This design was run with modified .lib files in place of the original ASAP7 PDK's. Gate delays, capacitances and power were changed (see the excerpt below), so these are not the results of the original ASAP7. The PDK's .lef, .gds and wire RC files are unchanged.

<file path="src/rtl/score_tracker_multi.sv">
// Multi-player score tracker: per-player best or cumulative record kept in a
// synchronous-read memory, plus a live global high score and its holder.
module score_tracker_multi #(
  parameter int unsigned NUM_PLAYERS = 4,
  parameter int unsigned ID_W        = 2,
  parameter int unsigned SCORE_W     = 5,
  parameter int unsigned READ_LAT    = 2,
  parameter int unsigned MODE        = 0
) (
  input  logic               Clk,
  input  logic               Rst,
  input  logic               ScoreReq,
  input  logic [ID_W-1:0]    PlayerID,
  input  logic [SCORE_W-1:0] Score,
  input  logic               ClearReq,
  output logic               Busy,
  output logic               Done,
  output logic               PersonalWin,
  output logic               GlobalWinner,
  output logic               Error,
  output logic [SCORE_W-1:0] PlayerRecord,
  output logic [SCORE_W-1:0] HighScore,
  output logic [ID_W-1:0]    HighID
);

  localparam int unsigned MEM_DEPTH = 1 << ID_W;
  localparam int unsigned LAT_W     = 3;
  localparam int unsigned IDX_W     = ID_W + 1;
  localparam logic [SCORE_W-1:0] SCORE_MAX = '1;

  // ST_RST is the cycle(s) Rst is held; it lets all NUM_PLAYERS INIT writes
  // follow reset release with Busy visible for each of them.
  typedef enum logic [3:0] {
    ST_RST,
    ST_INIT,
    ST_IDLE,
    ST_CHK,
    ST_READ,
    ST_CMP,
    ST_WRITE,
    ST_GCMP,
    ST_DONE,
    ST_WAITREL
  } state_e;

  state_e state_q, state_d;

  logic [ID_W-1:0]    init_cnt_q, init_cnt_d;
  logic [LAT_W-1:0]   lat_cnt_q, lat_cnt_d;
  logic [ID_W-1:0]    id_q, id_d;
  logic [SCORE_W-1:0] score_q, score_d;
  logic [SCORE_W-1:0] old_q, old_d;
  logic [SCORE_W-1:0] new_q, new_d;

  logic               busy_q, busy_d;
  logic               done_q, done_d;
  logic               pwin_q, pwin_d;
  logic               gwin_q, gwin_d;
  logic               err_q, err_d;
  logic [SCORE_W-1:0] rec_q, rec_d;
  logic [SCORE_W-1:0] hs_q, hs_d;
  logic [ID_W-1:0]    hid_q, hid_d;

  logic               we_q, we_d;
  logic [ID_W-1:0]    waddr_q, waddr_d;
  logic [SCORE_W-1:0] wdata_q, wdata_d;

  logic [SCORE_W-1:0] mem [MEM_DEPTH];
  logic [SCORE_W-1:0] rd_pipe_q [READ_LAT];
  logic [SCORE_W-1:0] mem_rdata_c;
  logic [SCORE_W:0]   sum_c;
  logic [SCORE_W-1:0] cand_c;
  logic               id_bad_c;

  // Candidate record from the memory output and the latched score
  always_comb begin
    mem_rdata_c = rd_pipe_q[READ_LAT-1];
    sum_c       = {1'b0, mem_rdata_c} + {1'b0, score_q};
    if (MODE == 1) begin
      cand_c = sum_c[SCORE_W] ? SCORE_MAX : sum_c[SCORE_W-1:0];
    end else begin
      cand_c = score_q;
    end
    id_bad_c = {1'b0, id_q} >= IDX_W'(NUM_PLAYERS);
  end

  // Next-state and registered-output logic
  always_comb begin
    state_d    = state_q;
    init_cnt_d = init_cnt_q;
    lat_cnt_d  = lat_cnt_q;
    id_d       = id_q;
    score_d    = score_q;
    old_d      = old_q;
    new_d      = new_q;
    pwin_d     = pwin_q;
    gwin_d     = gwin_q;
    err_d      = err_q;
    rec_d      = rec_q;
    hs_d       = hs_q;
    hid_d      = hid_q;
    we_d       = 1'b0;
    waddr_d    = waddr_q;
    wdata_d    = wdata_q;

    case (state_q)
      ST_RST: begin
        state_d    = ST_INIT;
        init_cnt_d = '0;
      end
      ST_INIT: begin
        we_d       = 1'b1;
        waddr_d    = init_cnt_q;
        wdata_d    = '0;
        hs_d       = '0;
        hid_d      = '0;
        init_cnt_d = init_cnt_q + ID_W'(1);
        if (init_cnt_q == ID_W'(NUM_PLAYERS - 1)) begin
          state_d = ST_IDLE;
        end
      end
      ST_IDLE: begin
        if (ClearReq) begin
          state_d    = ST_INIT;
          init_cnt_d = '0;
        end else if (ScoreReq) begin
          id_d    = PlayerID;
          score_d = Score;
          pwin_d  = 1'b0;
          gwin_d  = 1'b0;
          err_d   = 1'b0;
          state_d = ST_CHK;
        end
      end
      ST_CHK: begin
        if (id_bad_c) begin
          err_d   = 1'b1;
          state_d = ST_DONE;
        end else begin
          lat_cnt_d = '0;
          state_d   = ST_READ;
        end
      end
      ST_READ: begin
        lat_cnt_d = lat_cnt_q + LAT_W'(1);
        if (lat_cnt_q == LAT_W'(READ_LAT - 1)) begin
          state_d = ST_CMP;
        end
      end
      ST_CMP: begin
        old_d = mem_rdata_c;
        new_d = cand_c;
        if (cand_c > mem_rdata_c) begin
          pwin_d  = 1'b1;
          we_d    = 1'b1;
          waddr_d = id_q;
          wdata_d = cand_c;
        end
        state_d = ST_WRITE;
      end
      ST_WRITE: begin
        rec_d   = (new_q > old_q) ? new_q : old_q;
        state_d = ST_GCMP;
      end
      ST_GCMP: begin
        // Strict compare: on a tie the earlier holder keeps the title
        if (new_q > hs_q) begin
          hs_d   = new_q;
          hid_d  = id_q;
          gwin_d = 1'b1;
        end
        state_d = ST_DONE;
      end
      ST_DONE: begin
        state_d = ST_WAITREL;
      end
      ST_WAITREL: begin
        if (!ScoreReq) begin
          state_d = ST_IDLE;
        end
      end
      default: begin
        state_d = ST_RST;
      end
    endcase

    busy_d = (state_d inside {ST_INIT, ST_CHK, ST_READ, ST_CMP,
                              ST_WRITE, ST_GCMP, ST_DONE});
    done_d = (state_d == ST_DONE);
  end

  // State and control registers
  always_ff @(posedge Clk) begin
    if (Rst) begin
      state_q    <= ST_RST;
      init_cnt_q <= '0;
      lat_cnt_q  <= '0;
      id_q       <= '0;
      score_q    <= '0;
      old_q      <= '0;
      new_q      <= '0;
      busy_q     <= 1'b0;
      done_q     <= 1'b0;
      pwin_q     <= 1'b0;
      gwin_q     <= 1'b0;
      err_q      <= 1'b0;
      rec_q      <= '0;
      hs_q       <= '0;
      hid_q      <= '0;
      we_q       <= 1'b0;
      waddr_q    <= '0;
      wdata_q    <= '0;
    end else begin
      state_q    <= state_d;
      init_cnt_q <= init_cnt_d;
      lat_cnt_q  <= lat_cnt_d;
      id_q       <= id_d;
      score_q    <= score_d;
      old_q      <= old_d;
      new_q      <= new_d;
      busy_q     <= busy_d;
      done_q     <= done_d;
      pwin_q     <= pwin_d;
      gwin_q     <= gwin_d;
      err_q      <= err_d;
      rec_q      <= rec_d;
      hs_q       <= hs_d;
      hid_q      <= hid_d;
      we_q       <= we_d;
      waddr_q    <= waddr_d;
      wdata_q    <= wdata_d;
    end
  end

  // Score memory write port; a write pending at a reset edge is dropped
  always_ff @(posedge Clk) begin
    if (we_q && !Rst) begin
      mem[waddr_q] <= wdata_q;
    end
  end

  // Read pipeline: the latched ID is the only read address
  always_ff @(posedge Clk) begin
    rd_pipe_q[0] <= mem[id_q];
    for (int unsigned i = 1; i < READ_LAT; i++) begin
      rd_pipe_q[i] <= rd_pipe_q[i-1];
    end
  end

  assign Busy         = busy_q;
  assign Done         = done_q;
  assign PersonalWin  = pwin_q;
  assign GlobalWinner = gwin_q;
  assign Error        = err_q;
  assign PlayerRecord = rec_q;
  assign HighScore    = hs_q;
  assign HighID       = hid_q;

endmodule

</file>
<file path="config.mk">
export PLATFORM = asap7
export DESIGN_NAME = score_tracker_multi
export DESIGN_NICKNAME = d
export VERILOG_FILES = /design/src/rtl/score_tracker_multi.sv
export SDC_FILE = /design/constraint.sdc
export NUM_CORES = 1
export LEC_CHECK = 0
export ABC_AREA = 1
export BUFFER_PORTS_ARGS = -buffer_cell BUFx2_ASAP7_75t_R
export CORE_MARGIN = 2.5
export CORE_UTILIZATION = 60
export CORNER = TC
export DETAILED_ROUTE_END_ITERATION = 10
export PLACE_DENSITY = 0.81
export SLEW_MARGIN = 15
export SYNTH_ARGS = -nofsm -noshare
export SYNTH_HDL_FRONTEND = slang
export SYNTH_SLANG_ARGS = --single-unit
export TC_NLDM_LIB_FILES = /design/modified/asap7sc7p5t_AO_RVT_TT_nldm_211120.lib /design/modified/asap7sc7p5t_INVBUF_RVT_TT_nldm_220122.lib /design/modified/asap7sc7p5t_OA_RVT_TT_nldm_211120.lib /design/modified/asap7sc7p5t_SIMPLE_RVT_TT_nldm_211120.lib /design/modified/asap7sc7p5t_SEQ_RVT_TT_nldm_220123.lib
export TNS_END_PERCENT = 10
</file>
<file path="constraint.sdc">
# times in ps, capacitances in fF
create_clock -name Clk -period 340 [get_ports Clk]
set_clock_uncertainty 10 [all_clocks]
set_input_delay 51 -clock Clk [delete_from_list [all_inputs] [get_ports Clk]]
set_output_delay 51 -clock Clk [all_outputs]
set_load 1 [all_outputs]
</file>
<file path="asap7_excerpts/config.mk">
# Some lines of asap7/config.mk
# A value set with ?= is a default, which the design's own settings replace.
export DONT_USE_CELLS          = *x1p*_ASAP7* *xp*_ASAP7*
export DONT_USE_CELLS          += SDF* ICG*
export IO_PLACER_H             ?= M4
export IO_PLACER_V             ?= M5
export PLACE_DENSITY ?= 0.60
export MIN_ROUTING_LAYER       ?= M2
export MIN_CLK_ROUTING_LAYER   ?= M4
export MAX_ROUTING_LAYER       ?= M7
</file>
<file path="asap7_excerpts/tech.lef">
# Some lines of asap7/lef/asap7_tech_1x_201209.lef
LAYER M1
  TYPE ROUTING ;
  DIRECTION VERTICAL ;
  PITCH 0.036 ;
  WIDTH 0.018 ;
END M1
LAYER M2
  TYPE ROUTING ;
  DIRECTION HORIZONTAL ;
  WIDTH 0.018 ;
  PITCH 0.045 0.036 ;
END M2
LAYER M3
  TYPE ROUTING ;
  DIRECTION VERTICAL ;
  PITCH 0.036 ;
  WIDTH 0.018 ;
END M3
LAYER M4
  TYPE ROUTING ;
  DIRECTION HORIZONTAL ;
  PITCH 0.048 ;
  WIDTH 0.024 ;
END M4
LAYER M5
  TYPE ROUTING ;
  DIRECTION VERTICAL ;
  PITCH 0.048 ;
  WIDTH 0.024 ;
END M5
LAYER M6
  TYPE ROUTING ;
  DIRECTION HORIZONTAL ;
  PITCH 0.064 ;
  WIDTH 0.032 ;
END M6
LAYER M7
  TYPE ROUTING ;
  DIRECTION VERTICAL ;
  PITCH 0.064 ;
  WIDTH 0.032 ;
  TYPE ROUTING ;
  DIRECTION VERTICAL ;
END M7
# Some lines of asap7/lef/asap7sc7p5t_28_R_1x_220121a.lef
SITE asap7sc7p5t
  CLASS CORE ;
  SIZE 0.054 BY 0.270 ;
END asap7sc7p5t
</file>
<file path="asap7_excerpts/setRC.tcl">
# Some lines of asap7/setRC.tcl
# kohm/um and fF/um, for estimates until the routed wires are extracted.
set_layer_rc -layer M2 -resistance 4.62311E-02 -capacitance 1.84542E-01
set_layer_rc -layer M3 -resistance 3.63251E-02 -capacitance 1.53955E-01
set_layer_rc -layer M4 -resistance 2.03083E-02 -capacitance 1.89434E-01
set_layer_rc -layer M5 -resistance 1.93005E-02 -capacitance 1.71593E-01
set_layer_rc -layer M6 -resistance 1.18619E-02 -capacitance 1.76146E-01
set_layer_rc -layer M7 -resistance 1.25311E-02 -capacitance 1.47030E-01
set_wire_rc -signal -resistance 3.23151E-02 -capacitance 1.73323E-01
set_wire_rc -clock -resistance 5.13971E-02 -capacitance 1.44549E-01
</file>
<file path="asap7_excerpts/modified/cells.lib">
/* Modified .lib (not the original ASAP7 values) */
/* Excerpt of the modified library that the flow read. It holds, for a selection of cell families,
   the type with the most instances after synthesis (run 1). It also covers part of the worst setup
   path after layout (run 1). Some of that path's arcs have their delay table, with only the index
   points near the path's slews and loads. Where several tables fit an arc's edges, the slowest sets
   its delay; tables that set no delay on this path are left out. Further tables are examples, with
   their first few index points only. Units and nominal conditions, the same in each file, are given
   once. Everything else is left out. */
/* /design/modified/asap7sc7p5t_AO_RVT_TT_nldm_211120.lib (modified) */
library (asap7sc7p5t_AO_RVT_TT_nldm_211120) {
  delay_model : table_lookup;
  capacitive_load_unit (1,ff);
  leakage_power_unit : "1pW";
  time_unit : "1ps";
  voltage_unit : "1V";
  input_threshold_pct_fall : 50;
  input_threshold_pct_rise : 50;
  nom_voltage : 0.7;
  output_threshold_pct_fall : 50;
  output_threshold_pct_rise : 50;
  slew_lower_threshold_pct_fall : 10;
  slew_lower_threshold_pct_rise : 10;
  slew_upper_threshold_pct_fall : 90;
  slew_upper_threshold_pct_rise : 90;
  lu_table_template (delay_template_7x7_x1) {
    variable_1 : input_net_transition;
    variable_2 : total_output_net_capacitance;
  }
  power_lut_template (power_template_7x7_x1) {
    variable_1 : input_transition_time;
    variable_2 : total_output_net_capacitance;
  }
  cell (AOI21x1_ASAP7_75t_R) {
    area : 0.11664;
    leakage_power () {
      value : 96.4888;
    }
    pin (Y) {
      direction : output;
      function : "(!A1 * !B) + (!A2 * !B)";
      timing () {
        related_pin : "B";
        timing_sense : negative_unate;
        timing_type : combinational;
        when : "(A1 * !A2)";
        cell_rise (delay_template_7x7_x1) {
          index_1 ("20, 40, 80");
          index_2 ("5.76, 11.52, 23.04");
          values ( \
            "30.9904, 50.9189, 90.4605", \
            "36.9399, 56.7361, 96.3078", \
            "48.1903, 68.9998, 108.042" \
          );
        }
      }
      internal_power () {
        related_pin : "B";
        when : "(!A1 * !A2)";
        rise_power (power_template_7x7_x1) {
          index_1 ("5, 10, 20");
          index_2 ("0.36, 0.72, 1.44");
          values ( \
            "0.446436, 0.453383, 0.461859", \
            "0.436325, 0.444965, 0.452781", \
            "0.435864, 0.435757, 0.438469" \
          );
        }
      }
    }
    pin (A1) {
      direction : input;
      capacitance : 1.00127;
      rise_capacitance : 0.988947;
      fall_capacitance : 1.00127;
    }
    pin (A2) {
      direction : input;
      capacitance : 0.86696;
      rise_capacitance : 0.86696;
      fall_capacitance : 0.866219;
    }
    pin (B) {
      direction : input;
      capacitance : 1.02093;
      rise_capacitance : 1.02093;
      fall_capacitance : 1.01916;
    }
  }
}
/* /design/modified/asap7sc7p5t_INVBUF_RVT_TT_nldm_220122.lib (modified) */
library (asap7sc7p5t_INVBUF_RVT_TT_nldm_211120) {
  lu_table_template (delay_template_7x7_x1) {
    variable_1 : input_net_transition;
    variable_2 : total_output_net_capacitance;
  }
  cell (BUFx2_ASAP7_75t_R) {
    area : 0.0729;
    leakage_power () {
      value : 140.519;
    }
    pin (Y) {
      direction : output;
      function : "A";
    }
    pin (A) {
      direction : input;
      capacitance : 0.379338;
      rise_capacitance : 0.379338;
      fall_capacitance : 0.379303;
    }
  }
  cell (BUFx3_ASAP7_75t_R) {
    area : 0.08748;
    pin (Y) {
      direction : output;
      function : "A";
      timing () {
        related_pin : "A";
        timing_sense : positive_unate;
        timing_type : combinational;
        cell_fall (delay_template_7x7_x1) {
          index_1 ("20, 40, 80");
          index_2 ("1.44, 2.88, 5.76");
          values ( \
            "18.4989, 20.3586, 23.4972", \
            "23.712, 25.6684, 28.911", \
            "30.9137, 33.0184, 36.4502" \
          );
        }
      }
    }
    pin (A) {
      direction : input;
      capacitance : 0.447009;
      rise_capacitance : 0.447009;
      fall_capacitance : 0.446992;
    }
  }
  cell (INVx1_ASAP7_75t_R) {
    area : 0.04374;
    leakage_power () {
      value : 26.091;
    }
    pin (Y) {
      direction : output;
      function : "!A";
    }
    pin (A) {
      direction : input;
      capacitance : 0.650924;
      rise_capacitance : 0.650924;
      fall_capacitance : 0.650629;
    }
  }
  cell (INVx3_ASAP7_75t_R) {
    area : 0.0729;
    pin (Y) {
      direction : output;
      function : "!A";
      timing () {
        related_pin : "A";
        timing_sense : negative_unate;
        timing_type : combinational;
        cell_fall (delay_template_7x7_x1) {
          index_1 ("20, 40");
          index_2 ("5.76, 11.52, 23.04");
          values ( \
            "20.9584, 30.0171, 47.3071", \
            "27.9861, 39.4218, 57.3887" \
          );
        }
      }
    }
    pin (A) {
      direction : input;
      capacitance : 1.8552;
      rise_capacitance : 1.85403;
      fall_capacitance : 1.8552;
    }
  }
}
/* /design/modified/asap7sc7p5t_OA_RVT_TT_nldm_211120.lib (modified) */
library (asap7sc7p5t_OA_RVT_TT_nldm_211120) {
  lu_table_template (delay_template_7x7_x1) {
    variable_1 : input_net_transition;
    variable_2 : total_output_net_capacitance;
  }
  cell (OA21x2_ASAP7_75t_R) {
    area : 0.10206;
    leakage_power () {
      value : 156.483;
    }
    pin (Y) {
      direction : output;
      function : "(A1 * B) + (A2 * B)";
    }
    pin (A1) {
      direction : input;
      capacitance : 0.576871;
      rise_capacitance : 0.569031;
      fall_capacitance : 0.576871;
    }
    pin (A2) {
      direction : input;
      capacitance : 0.608287;
      rise_capacitance : 0.607281;
      fall_capacitance : 0.608287;
    }
    pin (B) {
      direction : input;
      capacitance : 0.59556;
      rise_capacitance : 0.59556;
      fall_capacitance : 0.587715;
    }
  }
  cell (OAI21x1_ASAP7_75t_R) {
    area : 0.11664;
    pin (Y) {
      direction : output;
      function : "(!A1 * !A2) + (!B)";
      timing () {
        related_pin : "A2";
        timing_sense : negative_unate;
        timing_type : combinational;
        cell_fall (delay_template_7x7_x1) {
          index_1 ("20, 40, 80, 160");
          index_2 ("0.72, 1.44, 2.88");
          values ( \
            "12.787, 15.5228, 20.5303", \
            "16.1714, 19.4763, 25.2718", \
            "20.5882, 25.011, 32.2964", \
            "26.0695, 31.9715, 41.9116" \
          );
        }
      }
    }
    pin (A1) {
      direction : input;
      capacitance : 1.1569;
      rise_capacitance : 1.1569;
      fall_capacitance : 1.14093;
    }
    pin (A2) {
      direction : input;
      capacitance : 0.990597;
      rise_capacitance : 0.990597;
      fall_capacitance : 0.990519;
    }
    pin (B) {
      direction : input;
      capacitance : 1.30072;
      rise_capacitance : 1.29849;
      fall_capacitance : 1.30072;
    }
  }
}
/* /design/modified/asap7sc7p5t_SIMPLE_RVT_TT_nldm_211120.lib (modified) */
library (asap7sc7p5t_SIMPLE_RVT_TT_nldm_211120) {
  lu_table_template (delay_template_7x7_x1) {
    variable_1 : input_net_transition;
    variable_2 : total_output_net_capacitance;
  }
  power_lut_template (power_template_7x7_x1) {
    variable_1 : input_transition_time;
    variable_2 : total_output_net_capacitance;
  }
  cell (AND2x2_ASAP7_75t_R) {
    area : 0.08748;
    leakage_power () {
      value : 157.275;
    }
    pin (Y) {
      direction : output;
      function : "(A * B)";
      timing () {
        related_pin : "A";
        timing_sense : positive_unate;
        timing_type : combinational;
        cell_rise (delay_template_7x7_x1) {
          index_1 ("5, 10");
          index_2 ("1.44, 2.88");
          values ( \
            "28.0589, 33.2329", \
            "29.8079, 34.9664" \
          );
        }
      }
    }
    pin (A) {
      direction : input;
      capacitance : 0.391494;
      rise_capacitance : 0.391494;
      fall_capacitance : 0.380783;
    }
    pin (B) {
      direction : input;
      capacitance : 0.426321;
      rise_capacitance : 0.42608;
      fall_capacitance : 0.426321;
    }
  }
  cell (NAND2x1_ASAP7_75t_R) {
    area : 0.08748;
    leakage_power () {
      value : 47.4425;
    }
    pin (Y) {
      direction : output;
      function : "(!A) + (!B)";
      internal_power () {
        related_pin : "B";
        rise_power (power_template_7x7_x1) {
          index_1 ("5, 10");
          index_2 ("0.72, 1.44, 2.88");
          values ( \
            "0.224918, 0.233865, 0.241112", \
            "0.21607, 0.22308, 0.231188" \
          );
        }
      }
    }
    pin (A) {
      direction : input;
      capacitance : 0.891165;
      rise_capacitance : 0.891165;
      fall_capacitance : 0.858574;
    }
    pin (B) {
      direction : input;
      capacitance : 0.891298;
      rise_capacitance : 0.889959;
      fall_capacitance : 0.891298;
    }
  }
  cell (NAND2x2_ASAP7_75t_R) {
    area : 0.1458;
    pin (Y) {
      direction : output;
      function : "(!A) + (!B)";
      timing () {
        related_pin : "B";
        timing_sense : negative_unate;
        timing_type : combinational;
        cell_fall (delay_template_7x7_x1) {
          index_1 ("20, 40");
          index_2 ("5.76, 11.52");
          values ( \
            "14.4838, 21.1253", \
            "18.9038, 26.6714" \
          );
        }
      }
    }
    pin (A) {
      direction : input;
      capacitance : 1.72985;
      rise_capacitance : 1.72985;
      fall_capacitance : 1.66279;
    }
    pin (B) {
      direction : input;
      capacitance : 1.83557;
      rise_capacitance : 1.83433;
      fall_capacitance : 1.83557;
    }
  }
  cell (NOR2x1_ASAP7_75t_R) {
    area : 0.08748;
    leakage_power () {
      value : 84.5247;
    }
    pin (Y) {
      direction : output;
      function : "(!A * !B)";
    }
    pin (A) {
      direction : input;
      capacitance : 0.791074;
      rise_capacitance : 0.761357;
      fall_capacitance : 0.791074;
    }
    pin (B) {
      direction : input;
      capacitance : 0.803572;
      rise_capacitance : 0.803572;
      fall_capacitance : 0.801621;
    }
  }
  cell (NOR2x2_ASAP7_75t_R) {
    area : 0.1458;
    pin (Y) {
      direction : output;
      function : "(!A * !B)";
      timing () {
        related_pin : "A";
        timing_sense : negative_unate;
        timing_type : combinational;
        cell_rise (delay_template_7x7_x1) {
          index_1 ("10, 20, 40, 80");
          index_2 ("1.44, 2.88, 5.76");
          values ( \
            "15.8513, 20.0697, 28.3572", \
            "19.2985, 24.0103, 32.3604", \
            "23.8995, 29.5556, 39.4336", \
            "29.8243, 37.3097, 49.6684" \
          );
        }
      }
    }
    pin (A) {
      direction : input;
      capacitance : 1.52532;
      rise_capacitance : 1.47149;
      fall_capacitance : 1.52532;
    }
    pin (B) {
      direction : input;
      capacitance : 1.62016;
      rise_capacitance : 1.62016;
      fall_capacitance : 1.61438;
    }
  }
  cell (OR3x1_ASAP7_75t_R) {
    area : 0.08748;
    leakage_power () {
      value : 100.762;
    }
    pin (Y) {
      direction : output;
      function : "(A) + (B) + (C)";
      timing () {
        related_pin : "A";
        timing_sense : positive_unate;
        timing_type : combinational;
        cell_rise (delay_template_7x7_x1) {
          index_1 ("5, 10");
          index_2 ("0.72, 1.44, 2.88");
          values ( \
            "10.3777, 12.7647, 17.3009", \
            "11.6847, 14.0672, 18.6106" \
          );
        }
      }
    }
    pin (A) {
      direction : input;
      capacitance : 0.443632;
      rise_capacitance : 0.443632;
      fall_capacitance : 0.442059;
    }
    pin (B) {
      direction : input;
      capacitance : 0.414797;
      rise_capacitance : 0.406307;
      fall_capacitance : 0.414797;
    }
    pin (C) {
      direction : input;
      capacitance : 0.415011;
      rise_capacitance : 0.40573;
      fall_capacitance : 0.415011;
    }
  }
  cell (TIELOx1_ASAP7_75t_R) {
    area : 0.04374;
    leakage_power () {
      value : 1.24169;
    }
    pin (L) {
      direction : output;
      function : "0";
    }
  }
}
/* /design/modified/asap7sc7p5t_SEQ_RVT_TT_nldm_220123.lib (modified) */
library (asap7sc7p5t_SEQ_RVT_TT_nldm_220123) {
  lu_table_template (delay_template_7x7) {
    variable_1 : input_net_transition;
    variable_2 : total_output_net_capacitance;
  }
  power_lut_template (passive_power_template_7x1) {
    variable_1 : input_transition_time;
  }
  cell (DFFHQNx1_ASAP7_75t_R) {
    area : 0.2916;
    leakage_power () {
      value : 140.14;
    }
    pin (QN) {
      direction : output;
      function : "IQN";
      timing () {
        related_pin : "CLK";
        timing_sense : non_unate;
        timing_type : rising_edge;
        cell_fall (delay_template_7x7) {
          index_1 ("20, 40");
          index_2 ("0.72, 1.44");
          values ( \
            "70.5694, 77.8952", \
            "78.462, 85.7765" \
          );
        }
      }
    }
    pin (CLK) {
      direction : input;
      capacitance : 0.474736;
      rise_capacitance : 0.474467;
      fall_capacitance : 0.474736;
      internal_power () {
        when : "(!D * !QN)";
        fall_power (passive_power_template_7x1) {
          index_1 ("5, 10");
          values ( \
            "0.923878, 0.918352" \
          );
        }
      }
    }
    pin (D) {
      direction : input;
      capacitance : 0.558822;
      rise_capacitance : 0.558822;
      fall_capacitance : 0.555706;
    }
    ff (IQN,IQNN) {
      clocked_on : "CLK";
      next_state : "!D";
    }
  }
}
</file>
Results with the modified .lib:
Yosys cells after proc, flatten, opt, wreduce, memory -nomap -nowiden
Memory sizes are Yosys's and may differ from the RTL's. A register that Yosys moved wholly into a read port is not among the register bits. Cells that the tools add are included.

Word-level logic and storage cells: 94. Output and inout port bits: 17. Memories kept: 2. Bits in writable memories: 30. Bits in registers: 50. Input port bits: 11.

Memory list: mem (depth 4, bits a word 5, rd ports 1, clocked after memory_dff 1, wr ports 1, RTL line 68) `logic [SCORE_W-1:0] mem [MEM_DEPTH];`; rd_pipe_q (depth 2, bits a word 5, rd ports 2, clocked after memory_dff 0, wr ports 2, RTL line 69) `logic [SCORE_W-1:0] rd_pipe_q [READ_LAT];`.

Eq/ne operators: 23. Add/sub/neg operators: 2. $lt $le $gt $ge: 3. Multiplexer cells: 30. Reductions and logical operators: 16. Bitwise gates (word level): 1.

Operators with widths (number): 4-bit one-hot mux with 10 select lines (1); 4-bit by 3-bit == test with 1-bit output, second input constant (8); 4-bit two-way mux (5); 5-bit one-hot mux with 2 select lines (2); 5-bit > comparator (3); 5-bit two-way mux (3); 4-bit by 2-bit == test with 1-bit output, second input constant (3); 4-bit == test, second input constant (3); 2-bit two-way mux (5); 2-bit != test, second input constant (5); 2-bit nonzero test (5); 4-bit by 1-bit == test with 1-bit output, second input constant (2); 2-bit one-hot mux with 2 select lines (2); 4-bit AND reduction (2); 1-bit two-way mux (7); 7-bit nonzero test (1); 1-bit one-hot mux with 2 select lines (3); 2-bit one-hot mux with 3 select lines (1); 3-bit one-hot mux with 2 select lines (1); 2-bit AND reduction (3); 4-bit logical NOT (1); 3-bit by 1-bit adder with 3-bit output, second input constant (1); 3-bit by 1-bit == test with 1-bit output, second input constant (1); 3-bit AND reduction (1); 6 further kinds (6).

Depth between registers and ports, before layout
Gate-level depths: netlist (run 1).

Word-level depth: 5. Mapped depth: 11.

Worst setup path after synthesis (run 1)
No wires, ideal clock.

Path type: register to register. Start point: register state_q[0]. End point: register pwin_q, in the netlist PersonalWin. Path slack: 36.5 ps. Stages on the path, launching flop included: 8. Data arrival time: 263.8 ps. Buffers on the path: 0. Period minus slack after synthesis: 303.5 ps. Required time: 300.3 ps. Cell sequence: DFFHQNx1 -> INVx4 -> NAND2x2 -> NOR2x2 -> INVx3 -> AOI21x1 -> AOI21x1 -> NOR2x2.

Word-level cells in the longest chain between the ends: 3. Elaborated cells between the ends (all ways): 8. Those cells by class: eq/ne (5); mux (1); reduce/logical (2).

Ends and longest elaborated chain: start: declaration (RTL line 46) `state_e state_q, state_d;`; start signal: assignment (RTL line 214) `state_q <= state_d;`; 4-bit by 3-bit == test with 1-bit output / 4-bit by 2-bit == test with 1-bit output (equally long branches) (RTL line 106) `case (state_q)`; 2-bit != test (no source line) / 2-bit nonzero test (equally long branches); 4-bit AND reduction (no source line); end signal: assignment (RTL line 223) `pwin_q <= pwin_d;`; end: declaration (RTL line 57) `logic pwin_q, pwin_d;`.

Parallel ways exist; a longest one is shown, timed or not. A chain may end at the register's enable or synchronous reset.

Worst setup path in the final report (run 1)
Start point: register state_q[0]. End point: register wdata_q[0].

Word-level cells in the longest chain between the ends: 3. Elaborated cells between the ends (all ways): 6. Those cells by class: eq/ne (3); mux (1); reduce/logical (2).

Ends and longest elaborated chain: 4-bit by 3-bit == test with 1-bit output / 4-bit by 1-bit == test with 1-bit output (equally long branches) (RTL line 106); 2-bit != test (no source line) / 2-bit nonzero test (equally long branches); 2-bit AND reduction (no source line); end signal: assignment (RTL line 231) `wdata_q <= wdata_d;`; end: declaration (RTL line 66) `logic [SCORE_W-1:0] wdata_q, wdata_d;`.

Parallel ways exist; a longest one is shown, timed or not.

Cells and area after synthesis (run 1), for the excerpt's cell types
Cells by type: DFFHQNx1 (number 82, area of all instances 23.911 um2); NAND2x1 (number 79, area of all instances 6.911 um2); INVx1 (number 69, area of all instances 3.018 um2); AOI21x1 (number 43, area of all instances 5.016 um2); OA21x2 (number 36, area of all instances 3.674 um2); OR3x1 (number 18, area of all instances 1.575 um2); NOR2x1 (number 16, area of all instances 1.400 um2); BUFx2 (number 16, area of all instances 1.166 um2); OAI21x1 (number 10, area of all instances 1.166 um2); BUFx3 (number 6, area of all instances 0.525 um2); AND2x2 (number 5, area of all instances 0.437 um2); NAND2x2 (number 4, area of all instances 0.583 um2); NOR2x2 (number 3, area of all instances 0.437 um2); INVx3 (number 2, area of all instances 0.146 um2); TIELOx1 (number 1, area of all instances 0.044 um2); other types (10) (number 74, area of all instances 8.136 um2); all cells (number 464, area of all instances 58.145 um2).

Cell delays on the worst setup path of the routed design (run 1)
Loads are pin plus wire capacitance. Wire resistance can move a delay away from a plain table lookup.

Path type: register to register. Launch clock arrival: 50.4 ps.

Arcs: DFFHQNx1 (pins CLK to QN, edges rise to fall, wire delay to the input 0.0 ps, input slew 35.0 ps, fanout 1, load 0.50 fF, arc delay 74.2 ps); BUFx3 (pins A to Y, edges fall to fall, wire delay to the input 0.0 ps, input slew 23.0 ps, fanout 4, load 5.21 fF, arc delay 23.6 ps); INVx4 (pins A to Y, edges fall to rise, wire delay to the input 0.1 ps, input slew 14.3 ps, fanout 6, load 5.49 fF, arc delay 17.4 ps); NAND2x2 (pins B to Y, edges rise to fall, wire delay to the input 0.4 ps, input slew 22.3 ps, fanout 12, load 8.57 fF, arc delay 18.0 ps); NOR2x2 (pins A to Y, edges fall to rise, wire delay to the input 0.8 ps, input slew 26.6 ps, fanout 2, load 2.39 fF, arc delay 24.1 ps); INVx3 (pins A to Y, edges rise to fall, wire delay to the input 0.2 ps, input slew 29.7 ps, fanout 11, load 8.09 fF, arc delay 27.8 ps); AOI21x1 (pins B to Y, edges fall to rise, wire delay to the input 1.6 ps, input slew 36.7 ps, fanout 8, load 9.05 fF, arc delay 46.7 ps); OAI21x1 (pins A2 to Y, edges rise to fall, wire delay to the input 1.4 ps, input slew 78.9 ps, fanout 1, load 1.09 fF, arc delay 22.7 ps); AOI21x1 (pins A2 to Y, edges fall to rise, wire delay to the input 0.1 ps, input slew 25.1 ps, fanout 1, load 0.92 fF, arc delay 14.1 ps).

Data arrival time: 323.8 ps. Required time: 362.0 ps. Path slack: 38.2 ps.

Results with the modified .lib:
==> out/metrics.csv, run 1 <==
metric,value,unit
status,finished clean,
RSZ-0062 raised after global routing,false,
#FFs+latches synth,82,
"Hold Vio Cnt, Final",0,
DR vias/cell,6.37,
R2R Setup Slk,38,ps
"Warnings, synthesis",1,
CP endpoint kind,flip-flop,
root buf cell,BUFx2,
chip width,14.8,um
Final Instance Area,63.9,um2
Cells after Synth,464,
Placed Area,61.6,um2
core box area,92.4,um2
share of layout cells above drive strength 1,24.5,%
drt wl/cell,1.67,um
"Seq/Total Area, Yosys",41.1,%
IO buf count,26,
Rows,35,
first-pass GRT wire length,1600,um
"Cell Count, Final, Fillers Out",577,
Hold Path Origin,ClearReq,
Slew headroom,61.7,%
Worst-Skew Late Latency,52,ps
RePlAce Congestion,0.540,
"Req. time, crit path",362,ps
total die area,220,um2
Final setup viols,0,
class of the worst hold path,in2reg,
top post-synthesis cells by area,"DFFHQNx1 (41%), NAND2x1 (12%), AOI21x1 (8.6%), OA21x2 (6.3%), AO21x1 (5.9%)",
Synth area leader,DFFHQNx1,
Slew Limit Fails,0,
TritonCTS clock tree,built,
"most common cell after layout, fill and taps aside",DFFHQNx1,
Peak VDD IR,4.56,mV
crit path time final,302,ps
LEAKAGE,0.0418,uW
reg-to-reg endpoint,wdata_q[0],
post-synthesis cell area,58.1,um2
Vias,3674,
Worst Max-Slew Pin Slew,123,ps
CP Max Fanout,12,
# DRC,0,
hpwl dp,746,um
FF-to-FF path depth,8,
Initial DRC Count,105,
Antenna Violating Nets Remaining,0,
I/O Pins,28,
mean area per synthesized cell,0.125,um2
clock sinks,82,
largest net degree at the start of global routing,19,
hold path cells,4,
NumNets Final,513,
Placed Instances,552,
PD cells,12300,nW/um2
total gr overflow,0,
ANT cells,0,
CTS buffer count,9,
Initial Util,63.0,%
FMAX,3.31,GHz
clk buf depth,2,
post-route clock period utilization,88.8,%
final WL,964,um
"commonest cells after routing, fill and taps aside","DFFHQNx1 (82), NAND2x1 (79), INVx1 (69), BUFx2 (44), AOI21x1 (43)",
vias in the first global route,3482,
share of the synthesized area in the top cell type,41.1,%
number of max-cap violations,0,
CP arrival,324,ps
"Reg clk slew, reported paths",35,ps
Tot GR Track Use,5.34,%
Netlist cell types,25,
DRT Pass-1 Iters,2,
syn nets,475,
TNS Setup,0,ps
critical path type,reg2reg,
# fillers,513,
Max H-tree Level,3,
Die Y,14.8,um
critical path startpoint category,flip-flop,
area grow syn2layout,9.85,%
Hold Crit Endpoint,state_q[1],
Worst R2R Start,state_q[0],
cell usage after synthesis, drive strengths merged:
master	instances
AND2	5
AND3	2
AO21	39
AOI21	43
AOI211	6
AOI22	7
AOI221	1
BUF	23
DFFHQN	82
INV	77
NAND2	83
NAND3	10
NOR2	19
OA21	36
OAI21	10
OR2	2
OR3	18
TIELO	1
repair_timing:
action,4_1_cts,5_1_grt
setup buffers,0,0
setup endpoints to repair,0,0
resized for setup,0,0
hold buffers,7,2
endpoints found under the hold margin,12,2
per-layer routing:
metal	track usage [%]	wire length, um	up-vias
M3	10.7	480	129
M1	-	-	1556
M7	0	0	-
M2	12.0	405	1964
M5	1.25	14	0
M4	1.82	65	25
M6	0	0	0
flip-flops by register name, summed over array words and instances, names as in the netlist, named ones only:
| signal | flops |
|---|---|
| id_q | 2 |
| PersonalWin | 1 |
| we_q | 1 |
| mem | 20 |
| new_q | 5 |
| lat_cnt_q | 3 |
| GlobalWinner | 1 |
| Done | 1 |
| init_cnt_q | 2 |
| state_q | 4 |
| HighScore | 5 |
| HighID | 2 |
| rd_pipe_q | 10 |
| Busy | 1 |
| old_q | 5 |
| waddr_q | 2 |
| PlayerRecord | 5 |
| wdata_q | 5 |
| cand_c | 5 |
stage by stage:
stage	total power, uW	utilization, %	worst slack (ps)	hold WS, ps
after floorplan	634	-	36.5	45.1
after CTS	789	69.0	39.5	1.61
after global placement	642	66.7	47.8	53.2
after detailed placement	642	66.7	42.5	54.2
after global routing	802	69.2	27.1	6.51
final	788	69.2	38.2	10.8
cell type report:
class                      count  area (um2)  share of cell area (%)
timing repair buffer          50        3.86                    6.05
multi-input combinational    281        28.8                    45.1
inverter                      77        3.54                    5.55
clock inverter                 6       0.773                    1.21
sequential                    82        23.9                    37.4
tie                            1      0.0437                  0.0685
tap                           70        2.04                    3.20
clock buffer                  10       0.860                    1.35
critical path: stages, from the launching register on:
cell,delay [ps]
DFFHQNx1,74
BUFx3,24
INVx4,17
NAND2x2,18
NOR2x2,24
INVx3,28
AOI21x1,47
OAI21x1,23
AOI21x1,14
power by group:
part           total [uW]  switching, uW  internal [uW]
clock network         164            107           57.1
registers             533           13.8            519
logic                90.1           34.4           55.6
worst max-delay path by stage:
stage / slack (ps) / startpoint / depth (start not counted) / end
floorplan: 36 / state_q[0] / 7 / PersonalWin
global placement: 48 / state_q[0] / 8 / PersonalWin
detailed placement: 42 / state_q[0] / 8 / PersonalWin
CTS: 40 / state_q[0] / 8 / PersonalWin
global route: 27 / state_q[2] / 7 / waddr_q[1]
finish: 38 / state_q[0] / 8 / wdata_q[0]
logic make-up after synthesis:
group / Yosys count / synth area share, %
flops: 82 / 41.1
simple gates: 139 / 22.9
buf+inv: 100 / 9.20
other cells: 1 / 0.0752
compound gates: 142 / 26.7
Note: power is estimated with default switching activity, not from simulation.
==> run 2, diff against run 1 <==
PLACE_DENSITY = 0.92   (was 0.81)
Results with the modified .lib:
==> run 2 against run 1 <==
Core utilization decreased by 0.25 points. Combinational power about the same. Non-clock buffer count decreased by 1. Setup slack got worse by 6.9 ps. Register-to-register slack got worse by 7 ps. Global-route usage increased by 0.30 points. Critical endpoint is now PersonalWin. Highest routed layer unchanged.
==> out/metrics.csv, run 2 (synthesized netlist as in run 1, its figures left out) <==
metric,value,unit,change
Sequential Area,23.9,um2,unchanged
"Hold Vio Cnt, Final",0,,unchanged
Final setup viols,0,,unchanged
"Critical Path, Cell by Cell","BUFx3, INVx4, NAND2x2, NOR2x2, INVx3, AOI21x1, AOI21x1, NOR2x2",,"was BUFx3, INVx4, NAND2x2, NOR2x2, INVx3, AOI21x1, OAI21x1, AOI21x1"
Comb power frac,11.7,%,was 11.4%
ANT cells,0,,unchanged
area grow syn2layout,9.45,%,was 9.85%
CTS buffer count,9,,unchanged
total die area,220,um2,unchanged
drt wl/cell,1.72,um,was 1.67 um
share of layout cells above drive strength 1,24.3,%,was 24.5%
FMAX,3.24,GHz,was 3.31 GHz
Initial DRC Count,131,,was 105
IO buf count,26,,unchanged
RePlAce Congestion,0.558,,was 0.540
area occupied by multi-input gates,28.8,um2,unchanged
CP Max Fanout,12,,unchanged
Max H-tree Level,3,,unchanged
Placed Instances,552,,unchanged
largest net degree at the start of global routing,23,,was 19
vias in the first global route,3687,,was 3482
RSZ-0062 raised after global routing,false,,unchanged
Rows,35,,unchanged
crit-path leading delay family,flip-flops,,was compound AO/OA/AOI/OAI gates
FF-to-FF path depth,8,,unchanged
"commonest cells after routing, fill and taps aside","DFFHQNx1 (82), NAND2x1 (79), INVx1 (69), AOI21x1 (43), BUFx2 (43)",,"was DFFHQNx1 (82), NAND2x1 (79), INVx1 (69), BUFx2 (44), AOI21x1 (43)"
CP endpoint kind,flip-flop,,unchanged
clock share of power,19.4,%,was 20.9%
final WL,993,um,was 964 um
Peak VDD IR,3.26,mV,was 4.56 mV
Worst-Skew Late Latency,52,ps,about the same
NumNets Final,512,,was 513
critical path type,reg2reg,,unchanged
post-route clock period utilization,90.8,%,was 88.8%
LEAKAGE,0.0415,uW,was 0.0418 uW
Tot GR Track Use,5.64,%,was 5.34%
Internal Power,623,uW,was 632 uW
hold path cells,4,,unchanged
Min Hold Slack,10.9,ps,was 10.8 ps
Die Y,14.8,um,unchanged
TritonCTS clock tree,built,,unchanged
clock sinks,82,,unchanged
Placed Area,61.6,um2,unchanged
R2R Setup Slk,31,ps,was 38 ps
"Req. time, crit path",364,ps,was 362 ps
hpwl dp,763,um,was 746 um
crit path time final,309,ps,was 302 ps
total gr overflow,0,,unchanged
root buf cell,BUFx2,,unchanged
Worst Path Buf+Inv,3,,unchanged
I/O Pins,28,,unchanged
Slew Limit Fails,0,,unchanged
Regs by FF count,"mem x20, rd_pipe_q x10",,unchanged
WL M2,367,um,was 405 um
"Cell Count, Final, Fillers Out",576,,was 577
Final Instance Area,63.6,um2,was 63.9 um2
Slew headroom,58.3,%,was 61.7%
Sw Pwr,150,uW,was 155 uW
DR vias/cell,6.58,,was 6.37
number of max-cap violations,0,,unchanged
CP arrival,333,ps,was 324 ps
"Reg clk slew, reported paths",34,ps,was 35 ps
M4 wire len,80,um,was 65 um
Initial Util,63.0,%,unchanged
core box area,92.4,um2,unchanged
CP max stage delay,76,ps,was 74 ps
Routed M3 length,517,um,was 480 um
max FFs per register,20,,unchanged
chip width,14.8,um,unchanged
Worst Max-Slew Pin Slew,133,ps,was 123 ps
status,finished clean,,unchanged
Largest Register,mem,,unchanged
# DRC,0,,unchanged
critical path startpoint category,flip-flop,,unchanged
PD cells,12200,nW/um2,was 12300 nW/um2
Seq pwr share,69.0,%,was 67.7%
clk buf depth,2,,unchanged
class of the worst hold path,in2reg,,unchanged
"most common cell after layout, fill and taps aside",DFFHQNx1,,unchanged
DRT Pass-1 Iters,4,,was 2
sw frac,19.4,%,was 19.7%
number of cells on the critical path,8,,unchanged
# fillers,428,,was 513
# resized after CTS,0,,unchanged
CP max stage cell,DFFHQNx1,,unchanged
TNS Setup,0,ps,unchanged
Vias,3790,,was 3674
first-pass GRT wire length,1690,um,was 1600 um
Antenna Violating Nets Remaining,0,,unchanged
==> run 2: cell types whose count changed in the layout (fill, tap and decap cells not counted) <==
cell    delta
BUFx10     -1
BUFx2      -1
BUFx5      +1
INVx2      +2
INVx4      -1
INVx5      -1
==> run 2: worst min-delay path: cells and delay by family <==
kind                   cells  cell delay, ps
AO/OA/AOI/OAI              1               8
buffers and inverters      2              27
AND/OR/NAND/NOR            1              13
==> run 2: path summary, 6_finish.rpt <==
path | from | to
max reg2reg | state_q[0] | PersonalWin
min | ClearReq | state_q[1]
max | state_q[0] | PersonalWin
min reg2reg | rd_pipe_q[0][0] | rd_pipe_q[0][5]
==> run 2: power groups by stage <==
stage          sequential, uW  clock [uW]  combinational, uW
2_1_floorplan             553           0               80.7
3_3_place_gp              554           0               87.5
3_5_place_dp              554           0               88.6
4_1_cts                   534         150               89.7
5_1_grt                   534         160               94.1
6_report                  533         150               90.3
==> run 2: stage by stage <==
step	total power, uW	util (%)	worst slack (ps)
final	773	68.9	31.3
after global routing	788	68.9	21.3
after CTS	774	68.7	35.9
after detailed placement	643	66.7	38.4
after global placement	642	66.7	49.2
after floorplan	634	-	36.5
==> run 2: layer usage <==
layer | vias up | track usage, % | part of all wire [%]
M7 | - | 0 | 0
M3 | 175 | 11.8 | 52
M6 | 0 | 0 | 0
M2 | 2026 | 11.6 | 37
M5 | 0 | 1.89 | 2.8
M4 | 35 | 1.92 | 8.1
M1 | 1554 | - | -
==> run 2: area by class of cell <==
| class | count | share of cell area [%] |
|---|---|---|
| Clock inverter | 6 | 1.10 |
| Tap cell | 70 | 3.21 |
| Inverter | 77 | 5.57 |
| Multi-Input combinational cell | 281 | 45.3 |
| Tie cell | 1 | 0.0687 |
| Timing Repair Buffer | 49 | 5.96 |
| Clock buffer | 10 | 1.21 |
| Sequential cell | 82 | 37.6 |
==> run 2: timing repair <==
item	4_1_cts	5_1_grt
setup buffers	0	0
hold endpoints to repair	5	5
hold buffers	5	3
==> run 3, diff against run 2 <==
RECOVER_POWER = 100   (was not set)
Results with the modified .lib:
==> run 3 against run 2 <==
Critical path type unchanged. Critical path depth is the same. Die area is the same. First-iteration DRC count grew 3.8%. Core utilization shrank 0.28 points. Maximum frequency shrank 2.3%. Register-to-register slack lost 7 ps.
==> out/metrics.csv, run 3 (synthesized netlist as in run 1, its figures left out) <==
metric,value,unit,change
status,finished clean,,unchanged
max FFs per register,20,,unchanged
M4 wire len,75,um,was 80 um
WL M2,369,um,was 367 um
"Critical Path, Cell by Cell","BUFx2, INVx4, NAND2x2, NOR2x2, INVx3, AOI21x1, AOI21x1, NOR2x2",,"was BUFx3, INVx4, NAND2x2, NOR2x2, INVx3, AOI21x1, AOI21x1, NOR2x2"
drt wl/cell,1.72,um,about the same
# DRC,0,,unchanged
ANT cells,0,,unchanged
Regs by FF count,"mem x20, rd_pipe_q x10",,unchanged
CP max stage delay,74,ps,was 76 ps
RSZ-0062 raised after global routing,false,,unchanged
Worst Path Buf+Inv,3,,unchanged
root buf cell,BUFx2,,unchanged
CTS buffer count,9,,unchanged
final WL,990,um,was 993 um
# fillers,436,,was 428
core box area,92.4,um2,unchanged
crit-path leading delay family,buffers and inverters,,was flip-flops
largest net degree at the start of global routing,23,,unchanged
FF-to-FF path depth,8,,unchanged
"commonest cells after routing, fill and taps aside","DFFHQNx1 (82), NAND2x1 (81), INVx1 (72), BUFx2 (49), AOI21x1 (43)",,"was DFFHQNx1 (82), NAND2x1 (79), INVx1 (69), AOI21x1 (43), BUFx2 (43)"
number of cells on the critical path,8,,unchanged
Final setup viols,0,,unchanged
pre-CTS setup slack,38.4,ps,unchanged
CP Max Fanout,12,,unchanged
Worst Max-Slew Pin Slew,133,ps,about the same
class of the worst hold path,in2reg,,unchanged
LEAKAGE,0.0409,uW,was 0.0415 uW
area grow syn2layout,9.00,%,was 9.45%
Hold Path Origin,ClearReq,,unchanged
"Hold Vio Cnt, Final",0,,unchanged
Tot GR Track Use,5.64,%,unchanged
post-route clock period utilization,93.0,%,was 90.8%
chip width,14.8,um,unchanged
Initial Util,63.0,%,unchanged
RePlAce Congestion,0.558,,unchanged
Slew Limit Fails,0,,unchanged
Critical path origin,state_q[0],,unchanged
crit path time final,316,ps,was 309 ps
Rows,35,,unchanged
FMAX,3.16,GHz,was 3.24 GHz
Tot Pwr,773,uW,about the same
PD cells,12200,nW/um2,about the same
CP endpoint kind,flip-flop,,unchanged
hpwl dp,763,um,unchanged
DR vias/cell,6.57,,was 6.58
clk buf depth,2,,unchanged
DRT Pass-1 Iters,4,,unchanged
total gr overflow,0,,unchanged
NumNets Final,512,,unchanged
"Req. time, crit path",363,ps,was 364 ps
critical path startpoint category,flip-flop,,unchanged
Die Y,14.8,um,unchanged
Peak VDD IR,3.25,mV,was 3.26 mV
# resized after CTS,0,,unchanged
Vias,3785,,was 3790
share of layout cells above drive strength 1,23.3,%,was 24.3%
"Reg clk slew, reported paths",34,ps,about the same
I/O Pins,28,,unchanged
IO buf count,26,,unchanged
total die area,220,um2,unchanged
Max H-tree Level,3,,unchanged
crit path to,PersonalWin,,unchanged
CP max stage cell,DFFHQNx1,,unchanged
Routed M3 length,515,um,was 517 um
hold buffer count at CTS,5,,unchanged
Post-CTS Setup Inserts,0,,unchanged
Antenna Violating Nets Remaining,0,,unchanged
clock sinks,82,,unchanged
Final WS setup,23.9,ps,was 31.3 ps
Slew headroom,58.6,%,was 58.3%
Largest Register,mem,,unchanged
"most common cell after layout, fill and taps aside",DFFHQNx1,,unchanged
TritonCTS clock tree,built,,unchanged
vias in the first global route,3687,,unchanged
first-pass GRT wire length,1690,um,unchanged
R2R Setup Slk,24,ps,was 31 ps
Worst-Skew Late Latency,52,ps,about the same
reg-to-reg endpoint,PersonalWin,,unchanged
Worst R2R Start,state_q[0],,unchanged
CP arrival,339,ps,was 333 ps
number of max-cap violations,0,,unchanged
TNS Setup,0,ps,unchanged
critical path type,reg2reg,,unchanged
Initial DRC Count,136,,was 131
## run 3: power breakdown
part	total (uW)	leakage (uW)	internal [uW]	switching, uW
Clock	149	0.00107	48.0	101
Sequential	533	0.0111	520	13.7
Combinational	90.1	0.0287	55.3	34.8
## run 3: area by class of cell
cell class | instances | area, um2 | share of cell area, %
Sequential cell | 82 | 23.9 | 37.7
Timing Repair Buffer | 49 | 3.70 | 5.84
Tie cell | 1 | 0.0437 | 0.0690
Clock buffer | 10 | 0.773 | 1.22
Inverter | 77 | 3.48 | 5.50
Tap cell | 70 | 2.04 | 3.22
Clock inverter | 6 | 0.700 | 1.10
Multi-Input combinational cell | 281 | 28.7 | 45.3
## run 3: worst min path at each step
| stage | endpoint | slack, ps | cells after the start |
|---|---|---|---|
| floorplan | state_q[1] | 45 | 2 |
| global placement | rd_pipe_q[0][8] | 54 | 1 |
| detailed placement | rd_pipe_q[0][5] | 54 | 1 |
| CTS | flip-flop | 0.7 | 2 |
| global route | state_q[1] | 6 | 4 |
| finish | state_q[1] | 11 | 4 |
## run 3: metrics by stage
stage | hold WS [ps] | cells | util, % | cell area [um2]
4_1_cts | 0.743 | 573 | 68.7 | 63.4
5_1_grt | 6.49 | 576 | 68.6 | 63.4
6_report | 10.9 | 576 | 68.6 | 63.4
2_1_floorplan | 45.1 | 464 | - | 58.1
3_5_place_dp | 53.6 | 552 | 66.7 | 61.6
3_3_place_gp | 54.1 | 552 | 66.7 | 61.6
## run 3: metal layers
layer  part of all wire, %  global-route usage, %  vias to the layer above
M2                      37                   11.6                     2023
M7                       0                      0                        -
M6                       0                      0                        0
M4                     7.6                   1.92                       37
M5                     2.9                   1.89                        0
M1                       -                      -                     1554
M3                      52                   11.8                      171
## run 3: worst min-delay path: stages
cell     delay, ps
BUFx2           11
BUFx2           16
OR3x1           13
AOI21x1          8
